<file path="config.mk">
export PLATFORM = ihp-sg13g2
export DESIGN_NAME = restador_serie
export DESIGN_NICKNAME = d
export VERILOG_FILES = /design/src/rtl/restador_serie.sv
export SDC_FILE = /design/constraint.sdc
export NUM_CORES = 1
export LEC_CHECK = 0
export BUFFER_PORTS_ARGS = -buffer_cell sg13g2_buf_4
export CAP_MARGIN = 30
export CORE_MARGIN = 20
export CORE_UTILIZATION = 50
export DETAILED_ROUTE_END_ITERATION = 10
export PLACE_DENSITY_LB_ADDON = 0.05
export RECOVER_POWER = 100
export SYNTH_ARGS = -nofsm -noshare
export SYNTH_HDL_FRONTEND = slang
export SYNTH_SLANG_ARGS = --single-unit
</file>
<file path="constraint.sdc">
create_clock -name clk -period 1 [get_ports clk]
set_input_delay 0.15 -clock clk [delete_from_list [all_inputs] [get_ports clk]]
set_output_delay 0.15 -clock clk [all_outputs]
set_load 0.005 [all_outputs]
</file>
<file path="src/rtl/restador_serie.sv">
// Bit-serial unsigned subtractor: A - B one bit per clock, LSB first,
// with a single borrow flop and a start/done handshake.
module restador_serie #(
  parameter int N = 8
) (
  input  logic         clk,
  input  logic         rst,
  input  logic         Inicio,
  input  logic [N-1:0] A,
  input  logic [N-1:0] B,
  output logic [N-1:0] Resta,
  output logic         Bout,
  output logic         Listo,
  output logic         Ocupado
);

  localparam int CW = $clog2(N) + 1;

  typedef enum logic [1:0] {
    REPOSO,
    DESPLAZA,
    FIN
  } estadoT;

  estadoT estado, estadoSig;

  logic [N-1:0]  regA, regB, regD;
  logic          borrow;
  logic [CW-1:0] contador;

  logic bitA, bitB, difBit, borrowSig, ultimo;

  // Full-subtractor cell on the current LSBs.
  always_comb begin
    bitA      = regA[0];
    bitB      = regB[0];
    difBit    = bitA ^ bitB ^ borrow;
    borrowSig = (~bitA & bitB) | (~(bitA ^ bitB) & borrow);
    ultimo    = (contador == CW'(N - 1));
  end

  always_comb begin
    estadoSig = estado;
    case (estado)
      REPOSO:   if (Inicio) estadoSig = DESPLAZA;
      DESPLAZA: if (ultimo) estadoSig = FIN;
      FIN:      estadoSig = REPOSO;
      default:  estadoSig = REPOSO;
    endcase
  end

  always_ff @(posedge clk) begin
    if (rst) estado <= REPOSO;
    else     estado <= estadoSig;
  end

  always_ff @(posedge clk) begin
    if (rst) begin
      regA     <= '0;
      regB     <= '0;
      regD     <= '0;
      borrow   <= 1'b0;
      contador <= '0;
      Resta    <= '0;
      Bout     <= 1'b0;
      Listo    <= 1'b0;
      Ocupado  <= 1'b0;
    end else begin
      // Listo/Ocupado are registered copies of the next state so the
      // outputs carry no combinational path from the inputs.
      Listo   <= (estado == DESPLAZA) && ultimo;
      Ocupado <= (estadoSig != REPOSO);
      case (estado)
        REPOSO: begin
          if (Inicio) begin
            regA     <= A;
            regB     <= B;
            regD     <= '0;
            borrow   <= 1'b0;
            contador <= '0;
          end
        end
        DESPLAZA: begin
          regA     <= {1'b0, regA[N-1:1]};
          regB     <= {1'b0, regB[N-1:1]};
          regD     <= {difBit, regD[N-1:1]};
          borrow   <= borrowSig;
          contador <= contador + CW'(1);
          if (ultimo) begin
            Resta <= {difBit, regD[N-1:1]};
            Bout  <= borrowSig;
          end
        end
        default: ;
      endcase
    end
  end

endmodule

</file>
== Word level (Yosys, flattened, before mapping) ==
Cells that the tools add are included.
Operators by class
  add/sub/neg operators: 1
  multiply operators: 0
  div/mod/pow operators: 0
  $lt $le $gt $ge: 0
  equality and inequality tests: 3
  shifts and indexed selects: 0
  muxes and demuxes: 13
  bitwise operators: 7
  reduce and logical (&&, ||, !) cells: 6
Operators by type and width (number)
  8-bit case mux with 2 select lines: 3
  8-bit 2-to-1 mux: 3
  4-bit case mux with 2 select lines: 1
  4-bit by 1-bit adder with 4-bit output, second input constant: 1
  4-bit by 3-bit equality test with 1-bit output, second input constant: 1
  2-bit 2-to-1 mux: 2
  4-bit 2-to-1 mux: 1
  2-bit case mux with 2 select lines: 1
  2-bit AND reduction: 2
  2-bit nonzero test: 2
  1-bit bitwise AND: 2
  2-bit by 1-bit equality test with 1-bit output, second input constant: 1
  2-bit zero test: 1
  2-bit != test, second input constant: 1
  1-bit inverter: 2
  1-bit case mux with 2 select lines: 1
  1-bit XOR: 2
  1-bit logical AND: 1
  1-bit 2-to-1 mux: 1
  1-bit OR: 1
Word-level totals
  bits in registers: 42
  latch bits: 0
  bits in writable memories: 0
  ROM bits: 0
  input bits: 19
  output and inout port bits: 11
  word-level logic and storage cells: 40
  memories: 0

== Longest topological paths before layout ==
Gate-level depths: netlist (run 1).
  depth after elaboration: 5
  mapped depth: 6
  mapped depth without buffers: 4

== Worst setup path before layout (run 1) ==
No wires, ideal clock.
  path kind: register to register
  start point: register estado[1]
  end point: register regB[6]
  library setup time: 126 ps
  data arrival time: 798 ps
  required time: 874 ps
  setup slack: 76 ps
  cell stages (with the launch flop): 7
  buffers on the path: 2
  clock period less this slack: 924 ps
  cells stage by stage: dfrbpq_1 -> nand2b_1 -> buf_4 -> buf_4 -> mux2_1 -> nor2_1 -> nor3_1
On the way
  cells in the longest elaborated chain, start to end: 3
  elaborated cells on any way between the ends: 6
  those cells by class: eq/ne: 2; mux: 1; reduce/logical: 3
RTL lines
  from (decl): RTL line 25  | estadoT estado, estadoSig;
  from (signal assigned): RTL line 54  | else estado <= estadoSig;
  2-bit by 1-bit equality test with 1-bit output or 2-bit zero test (tied branches): RTL line 73  | case (estado)
  2-bit nonzero test (no source line) or 2-bit != test (tied branches)
  2-bit AND reduction (no source line)
  to (signal assigned): RTL line 85  | regB <= {1'b0, regB[N-1:1]};
  to (decl): RTL line 27  | logic [N-1:0] regA, regB, regD;
Several ways; a longest one is shown, not always the timed one.
A chain may end at the register's enable or synchronous reset.

== Final worst setup path (run 1) ==
  start point: register estado[0]
  end point: register regB[0]
The elaborated chain is that of the path after synthesis.

==> reports/results.env, run 1 <==
POST_ROUTE_CELLS_DRIVE_ABOVE_1_SHARE_PCT=14.6
CLK_PIN_SLEW_NS=0.04
LARGEST_STAGE_DELAY_ON_THE_CRITICAL_PATH_NS=0.21
WORSTSETUPSTARTPOINT='estado[0]'
POSTROUTEWIRELENGTH_UM=5380
MAIN_SYNTH_FF_TYPE='sg13g2_dfrbpq_1'
CTS_ROOT_BUFFER='sg13g2_buf_4'
TAP_CELLS=0
REPORTED_LEAKAGE_POWER_nW=154
HOLD_VIOLATIONS=0
STD_CELL_ROWS=21
FIN_TOTAL_PWR_mW=3.18
WORSTREGTOREGCELLS=5
IO_PINS=30
REGISTER_AREA_SHARE_AFTER_SYNTHESIS_PCT=57.4
RESULT_OF_THE_RUN='completed'
WORST_SKEW_PAIR.LATE_LATENCY_NS=0.23
CORE_AREA_MM2=0.00652
TRACK_USAGE_PCT=5.50
MAX-CLOCK-PATH-BUFFERS=2
INITIAL_CORE_UTIL_PCT=52.4
REPORT.FINAL.SETUP_VIOL=0
LAYOUT-AREA-OVERHEAD-VS-SYNTH_PCT=28.1
FINAL.FILL_COUNT=339
SYNTH_AREA_MM2=0.00341
DIE_AREA_MM2=0.0150
DIE_X_UM=123
CRITICAL_PATH_CLASS='register to register'
MAX_CAP_VIOLATIONS=0
CRITICAL_PATH.STARTPOINT_TYPE='register'
FINALCOREUTILIZATION_PCT=67.1
HPWL_UM=4160
FINALWORSTPATHREQUIREDPERIOD_NS=0.913
FINAL_NETS=302
PORTBUFFERS=29
ROUTE.DETAILED.WL_PER_INST_UM=19.2
CRITICAL_PATH.CELL_CHAIN='nor2_1, or2_1, buf_2, nor2_1, nor3_1'
RR_ENDPOINT='regB[0]'
ROUTED-WL-METAL4_UM=90
IR_WORST_VDD_mV=3.32
MAX_FO_CRITICAL_PATH=8
PLACE_WORST_SETUP_SLACK_NS=0.0451
GRT_PASS1_WL_UM=9110
ENDPOINT_CLASS_OF_THE_CRITICAL_PATH='register'
ANT_NETS=0
PATH_BUF_INV=1
CRITPATHARRIVALTIME_NS=1.00
GP_CONGESTION=0.509
REG2REG_SETUP_SLACK_NS=0.09
DRV_FANOUT=0
NORMALIZED_MAX_SLEW_MARGIN_PCT=90.9
VIAS_PER_INST=5.14
CRITICAL_PATH.TOP_DELAY_FAMILY='simple AND/OR/NAND/NOR gates'
WORST_CLOCK_SKEW_NS=0.00293
YS.WARNINGS.COUNT=1
CTS_NUM_SINKS=40
GRT_MAX_DEGREE=9
DRT_DRC_VIOLATIONS_LEFT=0
WL_METAL3_UM=2320
NUMBER_OF_ANTENNA_VIOLATIONS_AT_THE_FIRST_CHECK_IN_GLOBAL_ROUTING=0
SETUP.WORST_PATH.END='regB[0]'
WORST_SETUP_MARGIN_NS=0.0867
INSERTEDDIODECOUNT=0
CLOCK_TREE.HTREE_LEVEL_COUNT=3
FINAL-MAX-SLEW-VIOLATION-COUNT=0
CP.DEPTH=5
DR_TOTAL_VIAS=1443
LENGTH_OF_THE_FIRST_DETAILED_ROUTING_PASS_IN_ITERATIONS=4
CRIT_PATH_TOP_DELAY_CELL='sg13g2_dfrbpq_1'
DETAIL_ROUTE.WIRELENGTH.METAL2_UM=2970
CLOCK_TREE_FROM_TRITONCTS='done'
GR-TOTAL-OVERFLOW=0
DETAILED_ROUTE_ITER0_VIOLATIONS=47
SYNTHESIS.AREA_PER_INSTANCE_UM2=17.9
POWER_DENSITY_RELATIVE_TO_CELL_AREA_mW_PER_MM2=727
REQUIRED_NS=1.09
GRT_PASS1_VIAS=1518
CPMOSTUSEDCELL='sg13g2_nor2_1'
SYNTH-SEQ-CELLS=40
FINAL_MIN_PERIOD_OVER_CLOCK_PERIOD_PCT=91.3
TIGHTESTPINTRANSITION_NS=0.228
CTS_SETUP_BUFFERS=0
CRITICAL_PATH.REG2REG.STARTPOINT='estado[0]'
CLOCK_BUFFER_COUNT_FROM_CTS=9
MAX_FREQ_MHz=1090
NUMBER_OF_DIFFERENT_LIBRARY_CELLS_IN_THE_POST_SYNTHESIS_NETLIST=23
WORST_MIN_DELAY_PATH_CATEGORY='input port to register'
FLOORPLAN.DIE.HEIGHT_UM=123
SYNTHESIS.INSTANCES=191
worst min-delay path, stage by stage:
cell and delay (ns):
sg13g2_buf_4 0.06, sg13g2_a22oi_1 0.06, sg13g2_nor2_1 0.03
cell usage in the layout, fill, tap and decap left out, types with 4 or more instances in the layout:
cell type / synthesis / final
sg13g2_nor2_1: 45 / 45
sg13g2_dfrbpq_1: 40 / 40
sg13g2_tiehi: 1 / 40
sg13g2_buf_4: 3 / 28
sg13g2_nand2_1: 17 / 17
sg13g2_nor3_1: 17 / 17
sg13g2_buf_1: 6 / 17
sg13g2_mux2_1: 14 / 14
sg13g2_a21oi_1: 12 / 12
sg13g2_a22oi_1: 10 / 10
sg13g2_dlygate4sd2_1: 0 / 10
sg13g2_buf_2: 3 / 5
sg13g2_o21ai_1: 4 / 4
registers in the layout, indices dropped and copies added (netlist names):
signal / cells
Resta: 8
regA: 8
regB: 8
regD: 7
contador: 4
estado: 2
Bout: 1
Ocupado: 1
borrow: 1
synthesized netlist by cell type, types with 3 or more instances:
library cell	number	area, µm²
sg13g2_a22oi_1	10	108
sg13g2_buf_1	6	43.5
sg13g2_xnor2_1	3	43.5
sg13g2_mux2_1	14	254
sg13g2_dfrbpq_1	40	1960
sg13g2_nor3_1	17	154
sg13g2_o21ai_1	4	36.3
sg13g2_nor2b_1	3	27.2
sg13g2_buf_2	3	27.2
sg13g2_buf_4	3	43.5
sg13g2_nand2_1	17	123
sg13g2_nor2_1	45	327
sg13g2_a21oi_1	12	109
cell type report:
type / count / area [µm²] / share of cell area (%)
clock buffer: 9 / 131 / 2.99
inverter: 2 / 10.9 / 0.249
multi-input combinational: 135 / 1310 / 29.9
sequential: 40 / 1960 / 44.8
tie: 40 / 290 / 6.64
timing repair buffer: 55 / 675 / 15.4
how the worst min path moves through the flow:
stage / from / end / cells past startpoint
final: A[7] / regA[7] / 3
after global routing: A[7] / regA[7] / 3
after CTS: B[7] / regB[7] / 3
after detailed placement: regD[1] / Resta[0] / 2
after global placement: regD[1] / Resta[0] / 2
after floorplan: A[7] / regA[7] / 2
logic make-up after synthesis:
kind of cell | share of synthesized area, %
compound gates | 7.43
xor+xnor | 1.28
buf+inv | 4.36
flops | 57.4
mux | 7.44
other cells | 0.213
simple gates | 21.9
routing by layer:
metal | vias to the layer above | global-route usage, % | part of all wire [%]
Metal5 | - | 0 | 0
Metal4 | 0 | 0 | 1.7
Metal3 | 15 | 8.68 | 43
Metal2 | 616 | 14.0 | 55
Metal1 | 812 | - | -
power breakdown:
part / switching (mW) / internal, mW
Sequential: 0.0235 / 2.24
Clock: 0.335 / 0.329
Combinational: 0.122 / 0.133
metrics by stage:
| stage | area (µm²) | setup TNS [ns] | instances | hold slack [ns] |
|---|---|---|---|---|
| global route | 4370 | -0.0298 | 281 | 0.0810 |
| global placement | 4230 | 0 | 272 | 0.287 |
| floorplan | 3700 | 0 | 230 | 0.264 |
| CTS | 4360 | 0 | 281 | 0.0893 |
| finish | 4370 | 0 | 281 | 0.102 |
| detailed placement | 4230 | 0 | 272 | 0.291 |
repair_timing:
item,4_1_cts,5_1_grt
gates resized for setup,0,4
endpoints found under the setup margin,0,10
hold buffers,0,0
Note: power is estimated with default switching activity, not from simulation.
==> run 2, diff against run 1 <==
--- a/config.mk
+++ b/config.mk
@@ -5,9 +5,8 @@
 export SDC_FILE = /design/constraint.sdc
 export NUM_CORES = 1
 export LEC_CHECK = 0
+export ABC_CLOCK_PERIOD_IN_PS = 1000
 export BUFFER_PORTS_ARGS = -buffer_cell sg13g2_buf_4
-export CAP_MARGIN = 30
-export CORE_MARGIN = 20
 export CORE_UTILIZATION = 50
 export DETAILED_ROUTE_END_ITERATION = 10
 export PLACE_DENSITY_LB_ADDON = 0.05
==> reports/results.env, run 2 (synthesis results as in run 1) <==
FINAL.SETUP.TNS_NS=0  # unchanged
POWER_DENSITY_RELATIVE_TO_CELL_AREA_mW_PER_MM2=724  # -0.44%
VIAS_PER_INST=5.12  # -0.27%
MAX_FO_CRITICAL_PATH=6  # -2
FINAL-MAX-SLEW-VIOLATION-COUNT=0  # unchanged
FINAL_NETS=309  # +2.3%
CLK_PIN_SLEW_NS=0.04  # about the same
REPORTED_LEAKAGE_POWER_nW=150  # -2.3%
LENGTH_OF_THE_FIRST_DETAILED_ROUTING_PASS_IN_ITERATIONS=4  # unchanged
CRITICAL_PATH_CLASS='register to register'
WORST_CLOCK_SKEW_NS=0.00477  # +0.00184 ns
COMMONEST_NON_FILL_NON_TAP_CELL_IN_THE_LAYOUT='sg13g2_nor2_1'
CRITICAL_PATH.STARTPOINT_TYPE='register'
GRT_PASS1_VIAS=1548  # +2.0%
MAX_CAP_VIOLATIONS=0  # unchanged
CLOCK_TREE.HTREE_LEVEL_COUNT=3  # unchanged
CTS_HOLD_BUFFERS=0  # unchanged
NUMBER_OF_ANTENNA_VIOLATIONS_AT_THE_FIRST_CHECK_IN_GLOBAL_ROUTING=0  # unchanged
CRITPATHARRIVALTIME_NS=1.05  # +0.05 ns
FLOORPLAN.DIE.HEIGHT_UM=118  # -4.1%
INITIAL_CORE_UTIL_PCT=52.4  # unchanged
REPORT.FINAL.SETUP_VIOL=0  # unchanged
PORTBUFFERS=29  # unchanged
IO_PINS=30  # unchanged
MAX_FREQ_MHz=1060  # -3.4%
CRIT_PATH_TOP_DELAY_CELL='sg13g2_or3_2'
FIN_TOTAL_PWR_mW=3.18  # about the same
TAP_CELLS=0  # unchanged
CLOCK_TREE_FROM_TRITONCTS='done'
DIE_AREA_MM2=0.0138  # -8.0%
FINAL_CELL_MIX='sg13g2_nor2_1, sg13g2_tiehi, sg13g2_dfrbpq_1'
TRACK_USAGE_PCT=5.93  # +0.43 points
DRT_DRC_VIOLATIONS_LEFT=0  # unchanged
RESULT_OF_THE_RUN='completed'
LAYOUT-AREA-OVERHEAD-VS-SYNTH_PCT=28.7
DR_TOTAL_VIAS=1475  # +2.2%
STD_CELL_ROWS=21  # unchanged
UNREPAIRED_SETUP_ENDPOINTS_AFTER_GLOBAL_ROUTING='no'
FINAL_MIN_PERIOD_OVER_CLOCK_PERIOD_PCT=94.5  # +3.2 points
CLOCK_BUFFER_COUNT_FROM_CTS=9  # unchanged
LARGEST_STAGE_DELAY_ON_THE_CRITICAL_PATH_NS=0.25  # +0.04 ns
WORST_MIN_DELAY_PATH_CATEGORY='input port to register'
ENDPOINT_CLASS_OF_THE_CRITICAL_PATH='register'
DIE_X_UM=118  # -4.1%
ROUTE.DETAILED.WL_PER_INST_UM=19.2  # +0.31%
IR_WORST_VDD_mV=8.52  # +160%
FINALWORSTPATHREQUIREDPERIOD_NS=0.945  # +0.0322 ns
GP_CONGESTION=0.459  # -9.8%
NORMALIZED_MAX_SLEW_MARGIN_PCT=91.8  # +0.92 points
FINALCOREUTILIZATION_PCT=67.4  # +0.31 points
CORE_AREA_MM2=0.00652  # unchanged
HOLD_VIOLATIONS=0  # unchanged
TIGHTESTPINTRANSITION_NS=0.204  # -0.0232 ns
GRT_PASS1_WL_UM=9060  # -0.48%
ANT_NETS=0  # unchanged
GRT_MAX_DEGREE=9  # unchanged
GRT.METAL2_USAGE_PCT=15.2  # +1.2 points
DRV_FANOUT=0  # unchanged
MAX-CLOCK-PATH-BUFFERS=2  # unchanged
HPWL_UM=4300  # +3.4%
CTS_ROOT_BUFFER='sg13g2_buf_4'
POST_ROUTE_CELLS_DRIVE_ABOVE_1_SHARE_PCT=15.3  # +0.69 points
LARGEST_REGISTERS='Resta: 8 flops, regA: 8 flops, regB: 8 flops'
CRITICAL_PATH.CELL_CHAIN='nand3_1, or3_2, buf_4, nand2_1, a21oi_1'
WORST_SKEW_PAIR.LATE_LATENCY_NS=0.22  # about the same
METAL3_GRT_UTIL_PCT=9.29  # +0.61 points
CTS_NUM_SINKS=40  # unchanged
BUSIEST_METAL_LAYER_AFTER_GLOBAL_ROUTING='Metal2'
REQUIRED_NS=1.10  # about the same
GR-USAGE-METAL4_PCT=0  # unchanged
POSTROUTEWIRELENGTH_UM=5530  # +2.8%
GR-TOTAL-OVERFLOW=0  # unchanged
INSERTEDDIODECOUNT=0  # unchanged
DETAILED_ROUTE_ITER0_VIOLATIONS=75  # +60%
run 2: final cells by class:
class / instances / area (µm²)
Fill cell: 342 / 2120
Sequential cell: 40 / 1960
Inverter: 2 / 10.9
Timing Repair Buffer: 62 / 686
Multi-Input combinational cell: 135 / 1310
Tie cell: 40 / 290
Clock buffer: 9 / 131
run 2: path summary, 6_finish.rpt:
check | endpoint | slack, ns | cells after the start | startpoint
setup / recovery | Resta[5] | 0.05 | 5 | contador[2]
hold / removal | regA[7] | 0.09 | 2 | rst
setup reg to reg | Resta[5] | 0.05 | 5 | contador[2]
hold reg to reg | Resta[0] | 0.29 | 2 | Resta[0]
run 2: repair_timing:
action,CTS,global route
endpoints found under the setup margin,7,30
setup buffers,3,3
pin swaps,1,3
resized for setup,0,8
run 2: stage by stage:
step                      cells  hold WS [ns]  area [µm²]  worst slack [ns]
after CTS                   285        0.0780        4350            0.0123
after floorplan             230         0.264        3700            0.0758
final                       288        0.0861        4390            0.0545
after global placement      273         0.281        4190           0.00517
after detailed placement    273         0.289        4190           -0.0168
after global routing        288        0.0767        4390          0.000852
run 2: worst max-delay path: cells and delay by family, from the launching register on:
family / cells / cell delay [ns]
buffers and inverters: 1 / 0.10
AO/OA/AOI/OAI: 1 / 0.06
AND/OR/NAND/NOR: 3 / 0.45
flip-flops: 1 / 0.22
run 2: power by group:
group | internal [mW] | switching (mW)
registers | 2.24 | 0.0240
logic | 0.127 | 0.123
clock network | 0.329 | 0.339
run 2: routing by layer:
metal,part of all wire [%],wire length [µm]
Metal5,0,0
Metal4,0.74,41
Metal3,43,2370
Metal2,56,3130
